===== config.mk =====
export PLATFORM = ihp-sg13g2
export DESIGN_NAME = tmds_multi_lane_encoder
export DESIGN_NICKNAME = d
export VERILOG_FILES = /design/src/rtl/tmds_pkg.sv /design/src/rtl/tmds_lane_enc.sv /design/src/rtl/tmds_multi_lane_encoder.sv
export SDC_FILE = /design/constraint.sdc
export NUM_CORES = 1
export LEC_CHECK = 0
export ABC_AREA = 1
export BUFFER_PORTS_ARGS = -buffer_cell sg13g2_buf_2
export CAP_MARGIN = 5
export CORE_MARGIN = 17
export CORE_UTILIZATION = 50
export DETAILED_ROUTE_END_ITERATION = 12
export PLACE_DENSITY_LB_ADDON = 0.3
export RECOVER_POWER = 25
export SLEW_MARGIN = 0
export SYNTH_ARGS = -nofsm -noshare
export SYNTH_HDL_FRONTEND = slang
export SYNTH_HIERARCHICAL = 1
export SYNTH_SLANG_ARGS = --single-unit
export TNS_END_PERCENT = 1

===== constraint.sdc =====
create_clock -name clklow -period 3.6 [get_ports clklow]
set_input_delay 0.72 -clock clklow [delete_from_list [all_inputs] [get_ports clklow]]
set_output_delay 0.72 -clock clklow [all_outputs]
set_load 0.005 [all_outputs]

===== src/rtl/tmds_pkg.sv =====
// Shared TMDS symbol tables, mode encodings and the stage-1 data record.
// Used by tmds_lane_enc and tmds_multi_lane_encoder.
package tmds_pkg;

    localparam logic [2:0] MODE_CTRL   = 3'd0;
    localparam logic [2:0] MODE_VIDEO  = 3'd1;
    localparam logic [2:0] MODE_ISLAND = 3'd2;
    localparam logic [2:0] MODE_VGUARD = 3'd3;
    localparam logic [2:0] MODE_DGUARD = 3'd4;

    // Indexed by {C1,C0}
    localparam logic [9:0] CTRL_CODE [4] = '{
        10'b1101010100, 10'b0010101011, 10'b0101010100, 10'b1010101011
    };

    localparam logic [9:0] TERC4_CODE [16] = '{
        10'b1010011100, 10'b1001100011, 10'b1011100100, 10'b1011100010,
        10'b0101110001, 10'b0100011110, 10'b0110001110, 10'b0100111100,
        10'b1011001100, 10'b0100111001, 10'b0110011100, 10'b1011000110,
        10'b1010001110, 10'b1001110001, 10'b0101100011, 10'b1011000011
    };

    localparam logic [9:0] GUARD_A = 10'b1011001100;
    localparam logic [9:0] GUARD_B = 10'b0100110011;

    typedef struct packed {
        logic       vid;
        logic [8:0] qm;
        logic [3:0] n1;
        logic [9:0] code;
    } s1_t;

    function automatic logic [3:0] popcount8(input logic [7:0] d);
        logic [3:0] n;
        n = '0;
        for (int i = 0; i < 8; i++) begin
            n = n + {3'b000, d[i]};
        end
        return n;
    endfunction

endpackage


===== src/rtl/tmds_lane_enc.sv =====
// One TMDS lane: stage 1 transition-minimises or looks up the symbol, stage 2 DC-balances.
// Optional macro TMDS_DISP_MON_EN exposes the running disparity and a sticky overflow flag.
module tmds_lane_enc
    import tmds_pkg::*;
#(
    parameter int LANE   = 0,
    parameter int DISP_W = 6
) (
    input  logic                     clklow,
    input  logic                     reset,
    input  logic                     ce,
    input  logic [2:0]               mode,
    input  logic [7:0]               pix,
    input  logic [1:0]               ctl,
    input  logic [3:0]               aux,
    output logic [9:0]               q
`ifdef TMDS_DISP_MON_EN
    ,
    output logic signed [DISP_W-1:0] disp_cnt,
    output logic                     disp_err
`endif
);

    localparam logic signed [DISP_W-1:0] ZERO    = '0;
    localparam logic signed [DISP_W-1:0] TWO     = DISP_W'(2);
    localparam logic signed [DISP_W-1:0] EIGHT   = DISP_W'(8);

    logic [3:0]  n1_pix;
    logic        use_xnor;
    logic [8:0]  qm;
    logic [9:0]  code;
    s1_t         s1_p1;

    always_comb begin
        n1_pix   = popcount8(pix);
        use_xnor = (n1_pix > 4'd4) || ((n1_pix == 4'd4) && !pix[0]);
        qm       = '0;
        qm[0]    = pix[0];
        for (int i = 1; i < 8; i++) begin
            qm[i] = use_xnor ? ~(qm[i-1] ^ pix[i]) : (qm[i-1] ^ pix[i]);
        end
        qm[8]    = ~use_xnor;
    end

    always_comb begin
        case (mode)
            MODE_ISLAND: code = TERC4_CODE[aux];
            MODE_VGUARD: code = (LANE == 1) ? GUARD_B : GUARD_A;
            MODE_DGUARD: code = (LANE == 0) ? TERC4_CODE[{2'b11, ctl}] : GUARD_B;
            default:     code = CTRL_CODE[ctl];
        endcase
    end

    // ---- stage 1 -> stage 2 boundary ----
    always_ff @(posedge clklow) begin
        if (reset) begin
            s1_p1 <= '{vid: 1'b0, qm: 9'd0, n1: 4'd0, code: CTRL_CODE[0]};
        end else if (ce) begin
            s1_p1.vid  <= (mode == MODE_VIDEO);
            s1_p1.qm   <= qm;
            s1_p1.n1   <= popcount8(qm[7:0]);
            s1_p1.code <= code;
        end
    end

    logic signed [DISP_W-1:0] cnt_p2;
    logic signed [DISP_W-1:0] cnt_nxt;
    logic signed [DISP_W-1:0] n1_s;
    logic signed [DISP_W-1:0] diff;
    logic [9:0]               q_nxt;
    logic                     qm8;

    always_comb begin
        qm8  = s1_p1.qm[8];
        n1_s = $signed({{(DISP_W-4){1'b0}}, s1_p1.n1});
        diff = n1_s + n1_s - EIGHT;
        if (!s1_p1.vid) begin
            q_nxt   = s1_p1.code;
            cnt_nxt = ZERO;
        end else if ((cnt_p2 == ZERO) || (s1_p1.n1 == 4'd4)) begin
            q_nxt   = {~qm8, qm8, qm8 ? s1_p1.qm[7:0] : ~s1_p1.qm[7:0]};
            cnt_nxt = qm8 ? (cnt_p2 + diff) : (cnt_p2 - diff);
        end else if (((cnt_p2 > ZERO) && (s1_p1.n1 > 4'd4)) ||
                     ((cnt_p2 < ZERO) && (s1_p1.n1 < 4'd4))) begin
            q_nxt   = {1'b1, qm8, ~s1_p1.qm[7:0]};
            cnt_nxt = cnt_p2 - diff + (qm8 ? TWO : ZERO);
        end else begin
            q_nxt   = {1'b0, qm8, s1_p1.qm[7:0]};
            cnt_nxt = cnt_p2 + diff - (qm8 ? ZERO : TWO);
        end
    end

    // ---- stage 2 output register ----
    always_ff @(posedge clklow) begin
        if (reset) begin
            q      <= CTRL_CODE[0];
            cnt_p2 <= ZERO;
        end else if (ce) begin
            q      <= q_nxt;
            cnt_p2 <= cnt_nxt;
        end
    end

`ifdef TMDS_DISP_MON_EN
    localparam logic signed [DISP_W-1:0] LIM     = DISP_W'(10);
    localparam logic signed [DISP_W-1:0] NEG_LIM = DISP_W'(-10);

    always_ff @(posedge clklow) begin
        if (reset) begin
            disp_err <= 1'b0;
        end else if (ce && ((cnt_nxt > LIM) || (cnt_nxt < NEG_LIM))) begin
            disp_err <= 1'b1;
        end
    end

    assign disp_cnt = cnt_p2;
`endif

endmodule


===== src/rtl/tmds_multi_lane_encoder.sv =====
// NUM_CH-lane TMDS/TERC4/guard-band symbol encoder with a 2-stage ce-gated pipeline.
// Optional macro TMDS_DISP_MON_EN adds disp_cnt/disp_err monitor outputs.
module tmds_multi_lane_encoder
    import tmds_pkg::*;
#(
    parameter int NUM_CH = 3,
    parameter int DISP_W = 6
) (
    input  logic                       clklow,
    input  logic                       reset,
    input  logic                       ce,
    input  logic [2:0]                 mode,
    input  logic [8*NUM_CH-1:0]        pix_data,
    input  logic [2*NUM_CH-1:0]        H_VSync_Ctr,
    input  logic [4*NUM_CH-1:0]        aux_data,
    output logic [10*NUM_CH-1:0]       q_out,
    output logic                       q_valid
`ifdef TMDS_DISP_MON_EN
    ,
    output logic [DISP_W*NUM_CH-1:0]   disp_cnt,
    output logic [NUM_CH-1:0]          disp_err
`endif
);

    for (genvar n = 0; n < NUM_CH; n++) begin : g_lane
        tmds_lane_enc #(
            .LANE   (n),
            .DISP_W (DISP_W)
        ) u_lane (
            .clklow   (clklow),
            .reset    (reset),
            .ce       (ce),
            .mode     (mode),
            .pix      (pix_data[8*n +: 8]),
            .ctl      (H_VSync_Ctr[2*n +: 2]),
            .aux      (aux_data[4*n +: 4]),
            .q        (q_out[10*n +: 10])
`ifdef TMDS_DISP_MON_EN
            ,
            .disp_cnt (disp_cnt[DISP_W*n +: DISP_W]),
            .disp_err (disp_err[n])
`endif
        );
    end

    logic vld_p1;
    logic vld_p2;

    // ---- valid travels beside the lane stages ----
    always_ff @(posedge clklow) begin
        if (reset) begin
            vld_p1 <= 1'b0;
            vld_p2 <= 1'b0;
        end else if (ce) begin
            vld_p1 <= ce;
            vld_p2 <= vld_p1;
        end
    end

    assign q_valid = vld_p2;

endmodule


===== ihp-sg13g2_excerpts/config.mk =====
# From ihp-sg13g2/config.mk (excerpt)
# A value set with ?= is a default, which the design's own settings replace.
export DONT_USE_CELLS += \
sg13g2_lgcp_1 \
sg13g2_sighold \
sg13g2_slgcp_1 \
sg13g2_dfrbp_2
export CORE_MARGIN ?= 17.5
export PLACE_DENSITY ?= 0.65
export MIN_ROUTING_LAYER    ?= Metal2
export MAX_ROUTING_LAYER    ?= Metal5

===== ihp-sg13g2_excerpts/tech.lef =====
# From ihp-sg13g2/lef/sg13g2_tech.lef (excerpt)
LAYER Metal2
  TYPE ROUTING ;
  DIRECTION VERTICAL ;
  PITCH 0.48 ;
  WIDTH 0.20 ;
END Metal2
LAYER Metal3
  TYPE ROUTING ;
  DIRECTION HORIZONTAL ;
  PITCH 0.42 ;
  WIDTH 0.20 ;
END Metal3
LAYER Metal4
  TYPE ROUTING ;
  DIRECTION VERTICAL ;
  PITCH 0.48 ;
  WIDTH 0.20 ;
END Metal4
LAYER Metal5
  TYPE ROUTING ;
  DIRECTION HORIZONTAL ;
  PITCH 0.42 ;
  WIDTH 0.20 ;
END Metal5
# From ihp-sg13g2/lef/sg13g2_stdcell.lef (excerpt)
SITE CoreSite
  CLASS CORE ;
  SIZE 0.48 BY 3.78 ;
END CoreSite

===== ihp-sg13g2_excerpts/setRC.tcl =====
# From ihp-sg13g2/setRC.tcl (excerpt)
# Resistance in kohm and capacitance in pF, per um of wire. Final timing uses extracted values instead.
set_layer_rc -layer Metal2 -resistance 2.53519E-03 -capacitance 1.69121E-04
set_layer_rc -layer Metal3 -resistance 1.54329E-03 -capacitance 1.82832E-04
set_layer_rc -layer Metal4 -resistance 6.31424E-04 -capacitance 1.66454E-04
set_layer_rc -layer Metal5 -resistance 6.84051E-04 -capacitance 8.57431E-05
set_wire_rc -signal -resistance 2.07259E-03 -capacitance 1.73072E-04
set_wire_rc -clock -resistance 2.48603E-03 -capacitance 1.44812E-04

===== ihp-sg13g2_excerpts/cells.lib =====
/* Excerpt of the cell library that the flow read, with its values unchanged. Cells: for some kinds
   of gate, the type with the most total area after synthesis of run 1. Some cells of the worst
   setup path after synthesis of run 1 are included. Some of that path's arcs have their delay
   table, in full. Everything else is left out. */
/* ihp-sg13g2/lib/sg13g2_stdcell_typ_1p20V_25C.lib */
library (sg13g2_stdcell_typ_1p20V_25C) {
  delay_model : table_lookup;
  capacitive_load_unit (1,pf);
  leakage_power_unit : "1pW";
  time_unit : "1ns";
  voltage_unit : "1V";
  nom_temperature : 25;
  nom_voltage : 1.2;
  operating_conditions (sg13g2_stdcell_typ_1p20V_25C) {
    process : 1;
    temperature : 25;
    voltage : 1.2;
  }
  lu_table_template (TIMING_DELAY_7x7ds1) {
    variable_1 : input_net_transition;
    variable_2 : total_output_net_capacitance;
  }
  cell (sg13g2_a21oi_1) {
    area : 9.072;
    cell_leakage_power : 114.477;
    pin (Y) {
      direction : "output";
      function : "!((A1*A2)+B1)";
    }
    pin (A1) {
      direction : "input";
      capacitance : 0.00301392;
    }
    pin (A2) {
      direction : "input";
      capacitance : 0.00304949;
    }
    pin (B1) {
      direction : "input";
      capacitance : 0.00287829;
    }
  }
  cell (sg13g2_a21oi_2) {
    area : 14.5152;
    pin (Y) {
      direction : "output";
      function : "!((A1*A2)+B1)";
      timing () {
        related_pin : "A1";
        timing_sense : negative_unate;
        timing_type : combinational;
        cell_rise (TIMING_DELAY_7x7ds1) {
          index_1 ("0.0186, 0.0966, 0.174, 0.3294, 0.6408, 1.263, 2.5074");
          index_2 ("0.001, 0.0468, 0.078, 0.1296, 0.216, 0.36, 0.6");
          values ( \
            "0.0426892, 0.17852, 0.269002, 0.418546, 0.668609, 1.08553, 1.78121", \
            "0.0672979, 0.210893, 0.301835, 0.45173, 0.702437, 1.11971, 1.81559", \
            "0.0802396, 0.238021, 0.330107, 0.480263, 0.7311, 1.14825, 1.84389", \
            "0.0951889, 0.285704, 0.384, 0.537452, 0.789222, 1.20678, 1.90207", \
            "0.110399, 0.361723, 0.476112, 0.64425, 0.905577, 1.32634, 2.02224", \
            "0.124845, 0.46811, 0.612654, 0.813549, 1.10723, 1.55231, 2.25791", \
            "0.1438, 0.608124, 0.804323, 1.06648, 1.4228, 1.93615, 2.69882" \
          );
        }
      }
    }
    pin (A1) {
      direction : "input";
      capacitance : 0.00581304;
    }
    pin (A2) {
      direction : "input";
      capacitance : 0.00608028;
    }
    pin (B1) {
      direction : "input";
      capacitance : 0.00564011;
    }
  }
  cell (sg13g2_dfrbpq_1) {
    area : 48.9888;
    cell_leakage_power : 510.516;
    pin (Q) {
      direction : "output";
      function : "IQ";
    }
    pin (CLK) {
      direction : "input";
      capacitance : 0.00276968;
    }
    pin (D) {
      direction : "input";
      capacitance : 0.00141962;
    }
    pin (RESET_B) {
      direction : "input";
      capacitance : 0.00508666;
    }
    ff (IQ,IQN) {
      clear : "RESET_B'";
      clocked_on : "CLK";
      next_state : "D";
    }
  }
  cell (sg13g2_nand2_1) {
    area : 7.2576;
    cell_leakage_power : 81.2456;
    pin (Y) {
      direction : "output";
      function : "!(A*B)";
    }
    pin (A) {
      direction : "input";
      capacitance : 0.00288593;
    }
    pin (B) {
      direction : "input";
      capacitance : 0.00297812;
    }
  }
  cell (sg13g2_nand2_2) {
    area : 10.8864;
    pin (Y) {
      direction : "output";
      function : "!(A*B)";
      timing () {
        related_pin : "B";
        timing_sense : negative_unate;
        timing_type : combinational;
        cell_rise (TIMING_DELAY_7x7ds1) {
          index_1 ("0.0186, 0.0966, 0.174, 0.3294, 0.6408, 1.263, 2.5074");
          index_2 ("0.001, 0.0468, 0.078, 0.1296, 0.216, 0.36, 0.6");
          values ( \
            "0.0246127, 0.0903247, 0.133784, 0.205462, 0.325464, 0.525477, 0.858124", \
            "0.0487727, 0.133504, 0.17829, 0.250165, 0.370137, 0.570481, 0.902809", \
            "0.0611994, 0.168046, 0.21761, 0.292105, 0.412426, 0.612261, 0.945095", \
            "0.0776601, 0.22231, 0.28416, 0.370306, 0.49817, 0.700453, 1.03333", \
            "0.0970966, 0.301209, 0.384331, 0.496352, 0.649772, 0.871069, 1.21215", \
            "0.117837, 0.402762, 0.52099, 0.672913, 0.87744, 1.15228, 1.53852", \
            "0.135257, 0.528177, 0.697817, 0.918504, 1.20165, 1.57283, 2.06489" \
          );
        }
      }
    }
    pin (A) {
      direction : "input";
      capacitance : 0.00559162;
    }
    pin (B) {
      direction : "input";
      capacitance : 0.00571313;
    }
  }
  cell (sg13g2_o21ai_1) {
    area : 9.072;
    cell_leakage_power : 126.64;
    pin (Y) {
      direction : "output";
      function : "!((A1+A2)*B1)";
    }
    pin (A1) {
      direction : "input";
      capacitance : 0.00337155;
    }
    pin (A2) {
      direction : "input";
      capacitance : 0.0033406;
    }
    pin (B1) {
      direction : "input";
      capacitance : 0.00320963;
    }
  }
}

After elaboration in Yosys (flattened, before gate mapping). Memories as Yosys holds them, arrays and structs flattened. Cells that the tools add are included.

$add $sub $neg: 60. Multipliers: 0. Divide/modulo/power cells: 0. Magnitude comparators: 22. Equal/unequal tests: 10. Shift-type cells: 0. Muxes and demuxes: 71. Bitwise operators: 58. Reduce and logical (&&, ||, !) cells: 25.

Operators with widths (number): 10-bit two-way mux (23); 4-bit by 1-bit adder with 4-bit output (36); 6-bit two-way mux (12); 10-bit binary-select mux with 2-bit select (3); 10-bit case mux with 3 select lines (2); 6-bit adder (6); 6-bit subtractor (6); 1-bit NOT (27); 4-bit by 3-bit == test with 1-bit output, second input constant (6); 4-bit by 3-bit > comparator with 1-bit output, second input constant (6); 8-bit two-way mux (3); 8-bit NOT (3); 1-bit two-way mux (21); 1-bit XOR (21); 5-bit greater-or-equal comparator, second input constant (4); 4-bit NOT with 5-bit output (4); 10-bit case mux with 2 select lines (1); 6-bit by 1-bit > comparator with 1-bit output, second input constant (3); 6-bit logical NOT (3); 6-bit by 1-bit < comparator with 1-bit output, second input constant (3); 6-bit by 5-bit subtractor with 6-bit output, second input constant (3); 4-bit by 4-bit adder with 5-bit output (3); 1-bit by 1-bit adder with 2-bit output (6); 4-bit by 3-bit < comparator with 1-bit output, second input constant (3); other kinds (10) (38).

Register bits: 120. Bits in latches: 0. Bits in writable memories: 0. Bits in read-only memories: 640. Input port bits: 48. Logic and storage cells: 268. Memories kept: 4.

Memory list: (name not given) (depth 16, width 10, rd ports 1, clocked after Yosys merged registers in 0, wr ports 0, RTL line tmds_lane_enc.sv:47) `MODE_ISLAND: code = TERC4_CODE[aux];`; (name not given) (depth 16, width 10, rd ports 1, clocked after Yosys merged registers in 0, wr ports 0, RTL line tmds_lane_enc.sv:47); (name not given) (depth 16, width 10, rd ports 1, clocked after Yosys merged registers in 0, wr ports 0, RTL line tmds_lane_enc.sv:47); (name not given) (depth 16, width 10, rd ports 1, clocked after Yosys merged registers in 0, wr ports 0, RTL line tmds_lane_enc.sv:49) `MODE_DGUARD: code = (LANE == 0) ? TERC4_CODE[{2'b11, ctl}] : GUARD_B;`.

Depth between registers and ports, before layout. Gate-level depths: netlist of run 1.

Depth in word-level cells: 30. Gate-level depth with buffers: 35.

Cells and area by module. Netlist of run 1, hierarchy kept.

By module, submodules not included: tmds_lane_enc (g_lane[0].u_lane) (instances 1, cells each 453, area an instance 5495.6 um^2); tmds_lane_enc (g_lane[1].u_lane) (instances 1, cells each 437, area an instance 5466.6 um^2); tmds_lane_enc (g_lane[2].u_lane) (instances 1, cells each 433, area an instance 5419.5 um^2); tmds_multi_lane_encoder (instances 1, cells each 12, area an instance 188.7 um^2).

Least setup slack after synthesis of run 1. OpenSTA, ideal clock, no wires.

Kind: input port to flip-flop. Start point: input pix_data[9]. End point: register g_lane[1].u_lane.s1_p1 (netlist bit g_lane[1].u_lane/n1_s[2]). Data arrival time: 2698 ps. Data required time: 3478 ps. Slack: 780 ps. Cell stages on the path: 28. Cell sequence: inv_1 nand2_2 nand3_1 nand2_2 nand2_2 nand2_1 nand2_2 nand2_1 nand2_2 a21oi_2 xnor2_1 nand2_2 nand2_2 nand3_1 nand2_2 xnor2_1 inv_1 nand3_1 nand3_1 nand3_1 nand2_1 nand2b_2 nand2_2 nor2_2 nand3_1 nand2_2 nand2_2 a21oi_2.

Longest elaborated chain between the ends: 30. Elaborated cells on any way between the ends: 39.

RTL lines: from (decl) (RTL line tmds_multi_lane_encoder.sv:13) `input logic [8*NUM_CH-1:0] pix_data,`; branches (longest 29 deep; another with 4-bit by 1-bit adder with 4-bit output); 4-bit by 1-bit adder with 4-bit output (*) (RTL line tmds_pkg.sv:37) `n = n + {3'b000, d[i]};`; to (signal assigned) (RTL line tmds_lane_enc.sv:57) `s1_p1 <= '{vid: 1'b0, qm: 9'd0, n1: 4'd0, code: CTRL_CODE[0]};`; to (decl) (RTL line tmds_lane_enc.sv:32) `s1_t s1_p1;`.

Mark *: on every way between the ends. A chain may end at the register's enable or synchronous reset.

Final worst setup path of run 1.
Start point: input pix_data[8]. End point: register g_lane[1].u_lane.s1_p1 (netlist bit g_lane[1].u_lane/n1_s[2]).

Same word-level chain as after synthesis.

The excerpt's cells in the synthesized netlist of run 1.
Cells by type: dfrbpq_1 (number 119, total area 5829.7 um^2); o21ai_1 (number 160, total area 1451.5 um^2); a21oi_1 (number 151, total area 1369.9 um^2); nand2_1 (number 163, total area 1183.0 um^2); nand2_2 (number 55, total area 598.8 um^2); a21oi_2 (number 5, total area 72.6 um^2); types not in the excerpt (23) (number 682, total area 6065.0 um^2); total (number 1335, total area 16570.4 um^2).

Worst setup path after synthesis of run 1, arc by arc. OpenSTA, ideal clock, no wires.

Kind: input port to flip-flop. Arrival at the input port: 0.7200 ns.

Arcs: inv_1 (timing arc A -> Y, transitions rise -> fall, input slew 0.0000 ns, fanout 1, load 0.0055 pF, cell delay 0.0244 ns, arrival at the output 0.7444 ns); nand2_2 (timing arc B -> Y, transitions fall -> rise, input slew 0.0198 ns, fanout 2, load 0.0086 pF, cell delay 0.0360 ns, arrival at the output 0.7803 ns); nand3_1 (timing arc A -> Y, transitions rise -> fall, input slew 0.0309 ns, fanout 3, load 0.0112 pF, cell delay 0.1110 ns, arrival at the output 0.8913 ns); nand2_2 (timing arc B -> Y, transitions fall -> rise, input slew 0.1161 ns, fanout 5, load 0.0199 pF, cell delay 0.0892 ns, arrival at the output 0.9805 ns); nand2_2 (timing arc A -> Y, transitions rise -> fall, input slew 0.0698 ns, fanout 3, load 0.0087 pF, cell delay 0.0607 ns, arrival at the output 1.0412 ns); nand2_1 (timing arc A -> Y, transitions fall -> rise, input slew 0.0470 ns, fanout 1, load 0.0057 pF, cell delay 0.0454 ns, arrival at the output 1.0866 ns); nand2_2 (timing arc A -> Y, transitions rise -> fall, input slew 0.0516 ns, fanout 2, load 0.0057 pF, cell delay 0.0478 ns, arrival at the output 1.1344 ns); nand2_1 (timing arc A -> Y, transitions fall -> rise, input slew 0.0356 ns, fanout 1, load 0.0057 pF, cell delay 0.0417 ns, arrival at the output 1.1761 ns); nand2_2 (timing arc A -> Y, transitions rise -> fall, input slew 0.0474 ns, fanout 3, load 0.0116 pF, cell delay 0.0604 ns, arrival at the output 1.2366 ns); a21oi_2 (timing arc A1 -> Y, transitions fall -> rise, input slew 0.0510 ns, fanout 3, load 0.0125 pF, cell delay 0.0878 ns, arrival at the output 1.3244 ns); xnor2_1 (timing arc B -> Y, transitions rise -> rise, input slew 0.0789 ns, fanout 2, load 0.0086 pF, cell delay 0.1162 ns, arrival at the output 1.4405 ns); nand2_2 (timing arc A -> Y, transitions rise -> fall, input slew 0.1093 ns, fanout 2, load 0.0084 pF, cell delay 0.0707 ns, arrival at the output 1.5113 ns); [4 not listed]; inv_1 (timing arc A -> Y, transitions rise -> fall, input slew 0.1149 ns, fanout 1, load 0.0029 pF, cell delay 0.0492 ns, arrival at the output 1.9318 ns); nand3_1 (timing arc C -> Y, transitions fall -> rise, input slew 0.0331 ns, fanout 2, load 0.0062 pF, cell delay 0.0526 ns, arrival at the output 1.9844 ns); nand3_1 (timing arc B -> Y, transitions rise -> fall, input slew 0.0482 ns, fanout 4, load 0.0115 pF, cell delay 0.1280 ns, arrival at the output 2.1124 ns); nand3_1 (timing arc B -> Y, transitions fall -> rise, input slew 0.1217 ns, fanout 3, load 0.0093 pF, cell delay 0.0938 ns, arrival at the output 2.2062 ns); nand2_1 (timing arc B -> Y, transitions rise -> fall, input slew 0.0727 ns, fanout 1, load 0.0055 pF, cell delay 0.0726 ns, arrival at the output 2.2789 ns); nand2b_2 (timing arc B -> Y, transitions fall -> rise, input slew 0.0488 ns, fanout 3, load 0.0143 pF, cell delay 0.0493 ns, arrival at the output 2.3282 ns); nand2_2 (timing arc A -> Y, transitions rise -> fall, input slew 0.0487 ns, fanout 2, load 0.0105 pF, cell delay 0.0584 ns, arrival at the output 2.3866 ns); nor2_2 (timing arc B -> Y, transitions fall -> rise, input slew 0.0484 ns, fanout 3, load 0.0088 pF, cell delay 0.0643 ns, arrival at the output 2.4510 ns); nand3_1 (timing arc A -> Y, transitions rise -> fall, input slew 0.0618 ns, fanout 2, load 0.0084 pF, cell delay 0.1052 ns, arrival at the output 2.5562 ns); nand2_2 (timing arc A -> Y, transitions fall -> rise, input slew 0.0983 ns, fanout 1, load 0.0057 pF, cell delay 0.0485 ns, arrival at the output 2.6046 ns); nand2_2 (timing arc A -> Y, transitions rise -> fall, input slew 0.0376 ns, fanout 1, load 0.0059 pF, cell delay 0.0441 ns, arrival at the output 2.6487 ns); a21oi_2 (timing arc A1 -> Y, transitions fall -> rise, input slew 0.0347 ns, fanout 1, load 0.0014 pF, cell delay 0.0490 ns, arrival at the output 2.6977 ns).

Data arrival time: 2.6977 ns. Data required time: 3.4777 ns. Slack: 0.7800 ns.

==> results.json, run 1 <==
{
  "cp-startpoint": "pix_data[8]",
  "diodes": 0,
  "drt_iter0_markers": 430,
  "ir_drop_mv": 7.57,
  "synth-seq-cells": 119,
  "cp-start-kind": "input pin",
  "drc": 0,
  "utilization": 0.609,
  "start_util": 0.514,
  "cts_tree": "built",
  "syn_to_final_growth_pct": 18.5,
  "tns_ns": 0,
  "dieWidth_um": 216,
  "grt_pass1_vias": 8916,
  "layout-drive-gt1-share": 0.109,
  "rows": 47,
  "htree_num_levels": 5,
  "fin_crit_sh": 0.794,
  "nets": 1631,
  "r2r-start": "g_lane[0].u_lane/cnt_p2[1]",
  "clk_pin_slew_ns": 0.02,
  "metal2Wirelength_um": 16900,
  "post_cts_resized": 0,
  "antenna_found_initial": 0,
  "grt_pass1_wl_um": 52000,
  "dp_hpwl_um": 25400,
  "vias": 9004,
  "drv_fanout": 1,
  "cts-root-buf": "buf_8",
  "wl_per_cell_um": 19.9,
  "synth_area_um2": 16600,
  "yosys.cell_types.count": 29,
  "syn_avg_cell_area_um2": 12.4,
  "vias_per_cell": 5.66,
  "cts_setup_buffers": 0,
  "cts_max_path_buffers": 3,
  "ant_nets": 0,
  "maxUsedRoutingLayer": "Metal5",
  "coreArea_um2": 32200,
  "gp_congestion": 0.491,
  "hold_viol_final": 0,
  "cts_sinks": 119,
  "insertion_delay_ns": 0.37,
  "status": "complete, but fails checks",
  "rsz0062_at_grt": "no",
  "r2r_setup_slack_ns": 1.86,
  "ys_seq_area_frac": 0.352,
  "setup.worst_path.end": "g_lane[1].u_lane/n1_s[2]",
  "finalSetupViolCount": 0,
  "min_path_type": "reg2reg",
  "ioPinCount": 79,
  "worstMarginPinSlew_ns": 0.458,
  "dr_wl_metal4_um": 1050,
  "gr-usage-all-layers": 0.0900,
  "crit_arrival_ns": 3.11,
  "metal3WireLength_um": 13700,
  "die_h_um": 216,
  "power_density_nw_per_um2": 255,
  "layout_common_cells": "inv_1 (180), nand2_1 (163), o21ai_1 (160)",
  "finalNonFillerCells": 1590,
  "failed_checks": "fanout limit",
  "yosysWarnings": 6,
  "finClkSkew_ns": 0.00699,
  "grt_max_degree": 17,
  "worstSetupPathType": "in2reg",
  "syn_inst": 1335,
  "reg2reg_depth": 12,
  "fillerInstances": 1823,
  "cts_buffers": 49,
  "port_buffers": 78,
  "postCtsHoldBufs": 0,
  "gr-total-overflow": 0,
  "final_common_cell": "inv_1",
  "cp.required_ns": 3.85,
  "well_tap_count": 0,
  "reg2reg_to": "g_lane[0].u_lane/q[7]",
  "dp.cells": 1532,
  "maxSlewViolCount": 0,
  "drv_cap": 0,
  "p_leak_nw": 881,
  "die_area_um2": 46700,
  "worstPathMaxFanout": 7,
  "timing.slew.headroom": 0.817,
  "max_freq_mhz": 350,
  "fin_crit_ns": 2.86,
  "cp-end-kind": "flop",
  "dr.pass1.iters": 4,
  "routed_wl_um": 31700
}
-- synth_stat cells --
library cell | count | share of area
a21o_1 | 16 | 0.012
a21oi_1 | 151 | 0.083
a21oi_2 | 5 | 0.0044
a221oi_1 | 14 | 0.012
a22oi_1 | 14 | 0.0092
and2_1 | 19 | 0.010
and3_1 | 3 | 0.0023
buf_1 | 55 | 0.024
dfrbpq_1 | 119 | 0.35
inv_1 | 171 | 0.056
inv_2 | 6 | 0.0026
inv_4 | 3 | 0.0020
nand2_1 | 163 | 0.071
nand2_2 | 55 | 0.036
nand2b_1 | 21 | 0.011
nand2b_2 | 2 | 0.0018
nand3_1 | 92 | 0.050
nand3b_1 | 5 | 0.0038
nand4_1 | 4 | 0.0026
nor2_1 | 115 | 0.050
nor2_2 | 2 | 0.0013
nor2b_1 | 7 | 0.0038
nor2b_2 | 3 | 0.0023
nor3_1 | 14 | 0.0077
nor4_1 | 3 | 0.0020
o21ai_1 | 160 | 0.088
tiehi | 4 | 0.0018
xnor2_1 | 74 | 0.065
xor2_1 | 35 | 0.031
-- routing by layer --
layer,global-route usage,vias up
Metal3,0.141,172
Metal4,0.00159,3
Metal1,-,4852
Metal5,0,-
Metal2,0.227,3977
-- per-stage QoR --
step           hold WS, ns  area [um^2]  setup WS [ns]  total power, mW
2_1_floorplan        0.267        17400          0.780             2.91
3_3_place_gp         0.282        18100          0.530             3.12
3_5_place_dp         0.295        18100          0.382             3.15
4_1_cts              0.301        19700          0.776             5.02
5_1_grt              0.314        19600          0.479             5.25
6_report             0.299        19600          0.741             5.00
-- logic make-up after synthesis --
| group | Yosys count | synth area share |
|---|---|---|
| AO/OA/AOI/OAI | 360 | 0.208 |
| XOR/XNOR | 109 | 0.0955 |
| buffers and inverters | 235 | 0.0849 |
| flip-flops | 119 | 0.352 |
| other | 4 | 0.00175 |
| AND/OR/NAND/NOR | 508 | 0.258 |
-- report_power, final --
group / switching [mW] / internal [mW]
combinational: 0.720 / 0.455
sequential: 0.0643 / 1.91
clock: 0.532 / 1.32
-- critical path, stage by stage --
cell and delay, ns:
buf_2 0.08, inv_2 0.04, nand2_2 0.04, nand3_1 0.13, nand2_2 0.11, nand2_2 0.07, a21oi_1 0.12, xnor2_1 0.16
inv_1 0.07, xnor2_1 0.08, nand2_1 0.08, nand2_2 0.04, nand3_1 0.13, nand2_2 0.13, xnor2_1 0.15, inv_1 0.06
nand3_1 0.06, nand3_1 0.16, nand3_1 0.11, nand2_1 0.08, nand2b_2 0.05, nand2_2 0.06, nor2_2 0.08, nand4_1 0.16
nand2_2 0.07, a21oi_2 0.05
-- flip-flops by register name, indices dropped and copies added, names as in the netlist --
name / flops
g_lane.u_lane/n1_s: 12
g_lane.u_lane/cnt_p2: 15
g_lane.u_lane/s1_p1: 57
vld_p1: 1
g_lane.u_lane/qm8: 3
q_valid: 1
g_lane.u_lane/q: 30
-- how the worst min path moves through the flow --
stage	start	to	slack (ns)	cells past startpoint
3_3_place_gp	vld_p1	vld_p1	0.28	2
4_1_cts	vld_p1	vld_p1	0.30	2
3_5_place_dp	vld_p1	vld_p1	0.30	2
5_1_grt	vld_p1	vld_p1	0.31	2
6_report	vld_p1	vld_p1	0.30	2
2_1_floorplan	vld_p1	vld_p1	0.27	2
-- cell type report --
cell class              instances  area (um^2)  share of cell area
inverters                     180         1010              0.0513
flip-flops and latches        119         5830               0.297
tie cells                     119          864              0.0440
repair buffers                137         1080              0.0552
clock inverters                 9         49.0             0.00249
clock buffers                  49         1500              0.0766
multi-input cells             977         9300               0.474
No activity file was read; power rests on OpenSTA's default activity.
==> run 2: changes to the inputs <==
ABC_AREA = 0   (was 1)
clock period = 2.8 ns   (was 3.6 ns; I/O delays follow)
==> results.json, run 2 <==
{
  "status": "complete, but fails checks",
  "failed_checks": "fanout limit",
  "cts_buffers": 49,
  "synth-seq-cells": 119,
  "critical_path_buf_inv_count": 2,
  "maxSlewViolCount": 0,
  "reg2reg_depth": 11,
  "drc": 0,
  "largest_reg_flops": 57,
  "maxUsedRoutingLayer": "Metal5",
  "start_util": 0.514,
  "layout-drive-gt1-share": 0.0673,
  "syn_to_final_growth_pct": 13.2,
  "path_cells": "buf_2, xnor2_1, xnor2_1, buf_1, nand3_1, nand4_1, a221oi_1, a21o_2, a21oi_1, nor4_2, and2_1, a221oi_1, a21o_1",
  "synth_area_leaders": "dfrbpq_1 (28%), nor2_1 (7.9%), xnor2_1 (7.2%)",
  "dr.pass1.iters": 5,
  "nets": 1973,
  "rows": 53,
  "finalSetupViolCount": 0,
  "synth_area_um2": 21100,
  "synth_common_cells": "nor2_1 (230), a21oi_1 (164), o21ai_1 (164)",
  "max_freq_mhz": 407,
  "hold_viol_final": 0,
  "ioPinCount": 79,
  "dp.cells": 1874,
  "dp_hpwl_um": 33000,
  "cts_tree": "built",
  "synthFlopType": "dfrbpq_1",
  "crit_arrival_ns": 2.71,
  "cp-end-kind": "flop",
  "antenna_found_initial": 0,
  "yosysTopAreaCellShare": 0.277,
  "reg2reg_to": "g_lane[1].u_lane/cnt_p2[3]",
  "ant_nets": 0,
  "cts_setup_buffers": 0,
  "coreArea_um2": 41000,
  "wl_per_cell_um": 22.0,
  "p_leak_nw": 1180,
  "synth_top_cell_by_area": "dfrbpq_1",
  "drv_cap": 0,
  "slowest_stage": "a221oi_1",
  "routed_wl_um": 42400,
  "tns_ns": 0,
  "yosys.cell_types.count": 43,
  "worst-path-stages": 13,
  "cts-root-buf": "buf_8",
  "cts_max_path_buffers": 3,
  "worstMarginPinSlew_ns": 0.378,
  "finClkSkew_ns": 0.00839,
  "timing.slew.headroom": 0.849,
  "vias_per_cell": 6.13,
  "metal2Wirelength_um": 22700,
  "final_common_cell": "nor2_1",
  "setup.worst_path.end": "g_lane[1].u_lane/n1_s[2]",
  "die_h_um": 239,
  "grt_pass1_wl_um": 69600,
  "cp-startpoint": "pix_data[11]",
  "diodes": 0,
  "gr-total-overflow": 0,
  "hold_path_startpoint": "vld_p1",
  "r2r-start": "g_lane[1].u_lane/n1_s[2]",
  "grt_max_degree": 17,
  "syn_inst": 1675,
  "rsz0062_at_grt": "no",
  "vias": 11800,
  "clk_pin_slew_ns": 0.03,
  "regMostFlops": "g_lane.u_lane/s1_p1",
  "max_stage_delay_ns": 0.32,
  "worstPathMaxFanout": 7,
  "htree_num_levels": 5,
  "power_density_nw_per_um2": 273,
  "metal3WireLength_um": 17600,
  "cp.required_ns": 3.05,
  "port_buffers": 78,
  "postCtsHoldBufs": 0,
  "dr_wl_metal4_um": 2050,
  "well_tap_count": 0,
  "worstSetupPathType": "in2reg",
  "min_path_type": "reg2reg",
  "ys_seq_area_frac": 0.277,
  "drv_fanout": 1,
  "drt_iter0_markers": 813,
  "layout_common_cells": "nor2_1 (230), buf_1 (187), o21ai_1 (164), a21oi_1 (164), nand2_1 (121)",
  "dieWidth_um": 239,
  "path_delay_family": "compound AO/OA/AOI/OAI gates",
  "insertion_delay_ns": 0.37,
  "fin_crit_sh": 0.877,
  "gr-usage-all-layers": 0.0979,
  "synthMostInstantiatedCell": "nor2_1",
  "fin_crit_ns": 2.45,
  "r2r_setup_slack_ns": 0.86,
  "ir_drop_mv": 6.04,
  "syn_avg_cell_area_um2": 12.6,
  "reg.largest.list": "g_lane.u_lane/s1_p1 x57, g_lane.u_lane/q x30, g_lane.u_lane/cnt_p2 x15",
  "die_area_um2": 57200,
  "cp-start-kind": "input pin",
  "cts_sinks": 119,
  "post_cts_resized": 0,
  "gp_congestion": 0.488,
  "finalNonFillerCells": 1932,
  "grt_pass1_vias": 11600,
  "yosysWarnings": 6
}
[run 2: cell count changes in the layout (fill, tap and decap cells not counted), moves of 43 or more]
cell,delta
inv_1,-123
buf_1,+99
nor2_1,+115
nor2b_1,+46
nor3_1,+43
nand2_2,-53
nand3_1,-47
[run 2: cells by family (layout without fill, tap and decap cells)]
family,Yosys count,in the layout,share of synthesized area
mux,36,36,0.0350
xor+xnor,145,145,0.100
flops,119,119,0.277
compound gates,450,450,0.215
simple gates,713,713,0.289
other cells,4,119,0.00138
buf+inv,208,350,0.0825
[run 2: how the worst min path moves through the flow]
stage / endpoint / slack, ns / cells after the start
floorplan: q_valid / 0.27 / 2
global placement: q_valid / 0.29 / 2
detailed placement: q_valid / 0.29 / 2
CTS: q_valid / 0.28 / 2
global route: q_valid / 0.27 / 2
finish: q_valid / 0.29 / 2
[run 2: final cells by class]
class	instances	area, um^2
Timing Repair Buffer	243	1870
Multi-Input combinational cell	1344	13500
Clock buffer	49	1500
Sequential cell	119	5830
Inverter	49	269
Clock inverter	9	49.0
Fill cell	2332	17100
Tie cell	119	864
[run 2: routing by layer]
layer / vias to the layer above / global-route usage
Metal1: 6204 / -
Metal3: 353 / 0.145
Metal2: 5283 / 0.255
Metal4: 2 / 0.00465
Metal5: - / 0
[run 2: power breakdown]
part | switching (mW) | total (mW) | internal [mW]
Sequential | 0.0783 | 2.51 | 2.43
Clock | 0.706 | 2.41 | 1.70
Combinational | 0.911 | 1.58 | 0.671
[run 2: per-stage QoR]
step | power [mW] | util | hold WS, ns | setup slack (ns) | area, um^2
floorplan | 3.77 | - | 0.274 | 0.341 | 21900
global placement | 4.03 | 0.545 | 0.287 | 0.171 | 22300
detailed placement | 4.08 | 0.545 | 0.291 | 0.0251 | 22300
CTS | 6.50 | 0.583 | 0.278 | 0.416 | 23900
global route | 6.80 | 0.582 | 0.270 | 0.217 | 23800
finish | 6.50 | 0.582 | 0.288 | 0.345 | 23800
[run 2: worst reg2reg max path, delay by kind of cell, from the launching register on]
| kind | cells | stage delay [ns] |
|---|---|---|
| DFF | 1 | 0.24 |
| xor gates and xnor gates | 2 | 0.47 |
| buffers and inverters | 1 | 0.23 |
| AOI/OAI and AO/OA | 5 | 0.61 |
| and+or+nand+nor | 3 | 0.28 |
==> run 3: changes to the inputs <==
CORE_UTILIZATION = 30   (was 50)
==> results.json, run 3 (same netlist as run 2, synthesis figures left out) <==
{
  "finalSetupViolCount": 0,
  "postCtsHoldBufs": 0,
  "cp-end-kind": "flop",
  "cts_buffers": 49,
  "insertion_delay_ns": 0.37,
  "coreArea_um2": 69000,
  "rows": 69,
  "r2r_setup_slack_ns": 0.91,
  "max_stage_delay_ns": 0.25,
  "fin_crit_ns": 2.26,
  "r2r-start": "g_lane[2].u_lane/n1_s[1]",
  "ir_drop_mv": 6.97,
  "fin_area_um2": 23800,
  "worstPathMaxFanout": 8,
  "nets": 1972,
  "grtUsagemetal4": 0,
  "hold_path_startpoint": "vld_p1",
  "finClkSkew_ns": 0.00665,
  "ff_latch_area_um2": 5830,
  "cp.required_ns": 3.04,
  "well_tap_count": 0,
  "gp_congestion": 0.484,
  "finalNonFillerCells": 1931,
  "dieWidth_um": 299,
  "cts_setup_buffers": 0,
  "worstSetupPathType": "in2reg",
  "grt_pass1_wl_um": 71400,
  "tns_ns": 0,
  "cpMostUsedCell": "o21ai_1",
  "p_leak_nw": 2910,
  "status": "complete, but fails checks",
  "drc": 0,
  "start_util": 0.305,
  "drt_iter0_markers": 693,
  "vias": 11600,
  "fin_crit_sh": 0.806,
  "dr.pass1.iters": 5,
  "vias_per_cell": 6.01,
  "grt_pass1_vias": 11600,
  "min_to": "vld_p1",
  "power_density_nw_per_um2": 273,
  "cts_max_path_buffers": 3,
  "routed_wl_um": 44400,
  "syn_to_final_growth_pct": 13.1,
  "grt_max_degree": 17,
  "failed_checks": "fanout limit",
  "post_cts_resized": 0,
  "gr-total-overflow": 0,
  "metal2_usage": 0.161,
  "worstMarginPinSlew_ns": 0.394,
  "wl_per_cell_um": 23.0,
  "min_path_type": "reg2reg",
  "die_h_um": 299,
  "cp-start-kind": "input pin",
  "maxSlewViolCount": 0,
  "grtUsagemetal3": 0.103,
  "path_delay_family": "simple AND/OR/NAND/NOR gates",
  "total_power_mw": 6.50,
  "port_buffers": 78,
  "htree_num_levels": 5,
  "critical_path_buf_inv_count": 2,
  "setup_slack_ns": 0.542,
  "multi_input_area_um2": 13500,
  "cts_sinks": 119,
  "post-place-ws_ns": 0.166,
  "crit_arrival_ns": 2.50,
  "worst-path-stages": 13,
  "layout-drive-gt1-share": 0.0637,
  "place_area_um2": 22300,
  "slowest_stage": "and2_1",
  "die_area_um2": 89300,
  "cts-root-buf": "buf_8",
  "hold_path_depth": 2,
  "regMostFlops": "g_lane.u_lane/s1_p1",
  "rsz0062_at_grt": "no",
  "dp_hpwl_um": 35400,
  "diodes": 0,
  "hold_viol_final": 0,
  "reg2reg_depth": 13,
  "reg.largest.list": "g_lane.u_lane/s1_p1 x57, g_lane.u_lane/q x30, g_lane.u_lane/cnt_p2 x15",
  "ant_nets": 0,
  "reg2reg_to": "g_lane[2].u_lane/cnt_p2[5]",
  "ioPinCount": 79,
  "clk_pin_slew_ns": 0.02,
  "top_usage_layer": "Metal2",
  "gr-usage-all-layers": 0.0648,
  "final_common_cell": "nor2_1",
  "antenna_found_initial": 0,
  "fillerInstances": 4663,
  "drv_fanout": 1,
  "timing.slew.headroom": 0.843,
  "largest_reg_flops": 57,
  "layout_common_cells": "nor2_1 (230), buf_1 (193), o21ai_1 (164), a21oi_1 (164), nand2_1 (121)",
  "cts_tree": "built",
  "max_freq_mhz": 443,
  "dp.cells": 1873,
  "path_cells": "buf_2, buf_1, nor2_1, nor2_1, o21ai_1, nor3_2, o21ai_1, and2_1, mux2_1, nor4_2, xor2_1, mux2_1, o21ai_1",
  "drv_cap": 0
}
[run 3: changes by cell type in the layout (fill, tap and decap cells not counted)]
cell,previous run,this run
buf_2,56,49
buf_1,187,193
[run 3: stage by stage]
step | hold slack, ns | utilization
6_report | 0.302 | 0.345
2_1_floorplan | 0.274 | -
3_5_place_dp | 0.295 | 0.324
3_3_place_gp | 0.288 | 0.324
4_1_cts | 0.302 | 0.346
5_1_grt | 0.320 | 0.345
[run 3: how the worst max path moves through the flow]
stage | start | slack [ns] | end
final | pix_data[19] | 0.54 | g_lane[2].u_lane/n1_s[1]
after global routing | pix_data[19] | 0.37 | g_lane[2].u_lane/n1_s[2]
after CTS | pix_data[19] | 0.57 | g_lane[2].u_lane/n1_s[1]
after detailed placement | pix_data[19] | 0.17 | g_lane[2].u_lane/n1_s[1]
after global placement | pix_data[19] | 0.23 | g_lane[2].u_lane/n1_s[2]
after floorplan | pix_data[1] | 0.34 | g_lane[0].u_lane/n1_s[1]
[run 3: where the power goes]
part           internal, mW  total (mW)  switching, mW
Combinational         0.671        1.58          0.904
Clock                  1.70        2.42          0.717
Sequential             2.43        2.50         0.0728
Total                  4.80        6.50           1.69
[run 3: worst register-to-register path, stage delays in order, from the launching register on]
cell and delay, ns:
dfrbpq_1 0.21, buf_1 0.15, buf_1 0.18, and2_1 0.16, a21oi_1 0.05, o21ai_1 0.24
nor3_1 0.11, a21oi_1 0.10, a21oi_1 0.05, a21oi_1 0.08, o21ai_1 0.09, mux2_1 0.15
o21ai_1 0.09, and2_1 0.11
[run 3: layer usage]
layer   up-vias  wire (um)
Metal5        -          1
Metal4        2       1240
Metal3      230      19600
Metal2     5188      23500
Metal1     6190          -
[run 3: layout make-up]
type                    count  share of cell area
tie cells                 119              0.0363
multi-input cells        1344               0.565
clock buffers              49              0.0632
inverters                  49              0.0113
clock inverters             9             0.00206
flip-flops and latches    119               0.245
repair buffers            242              0.0775
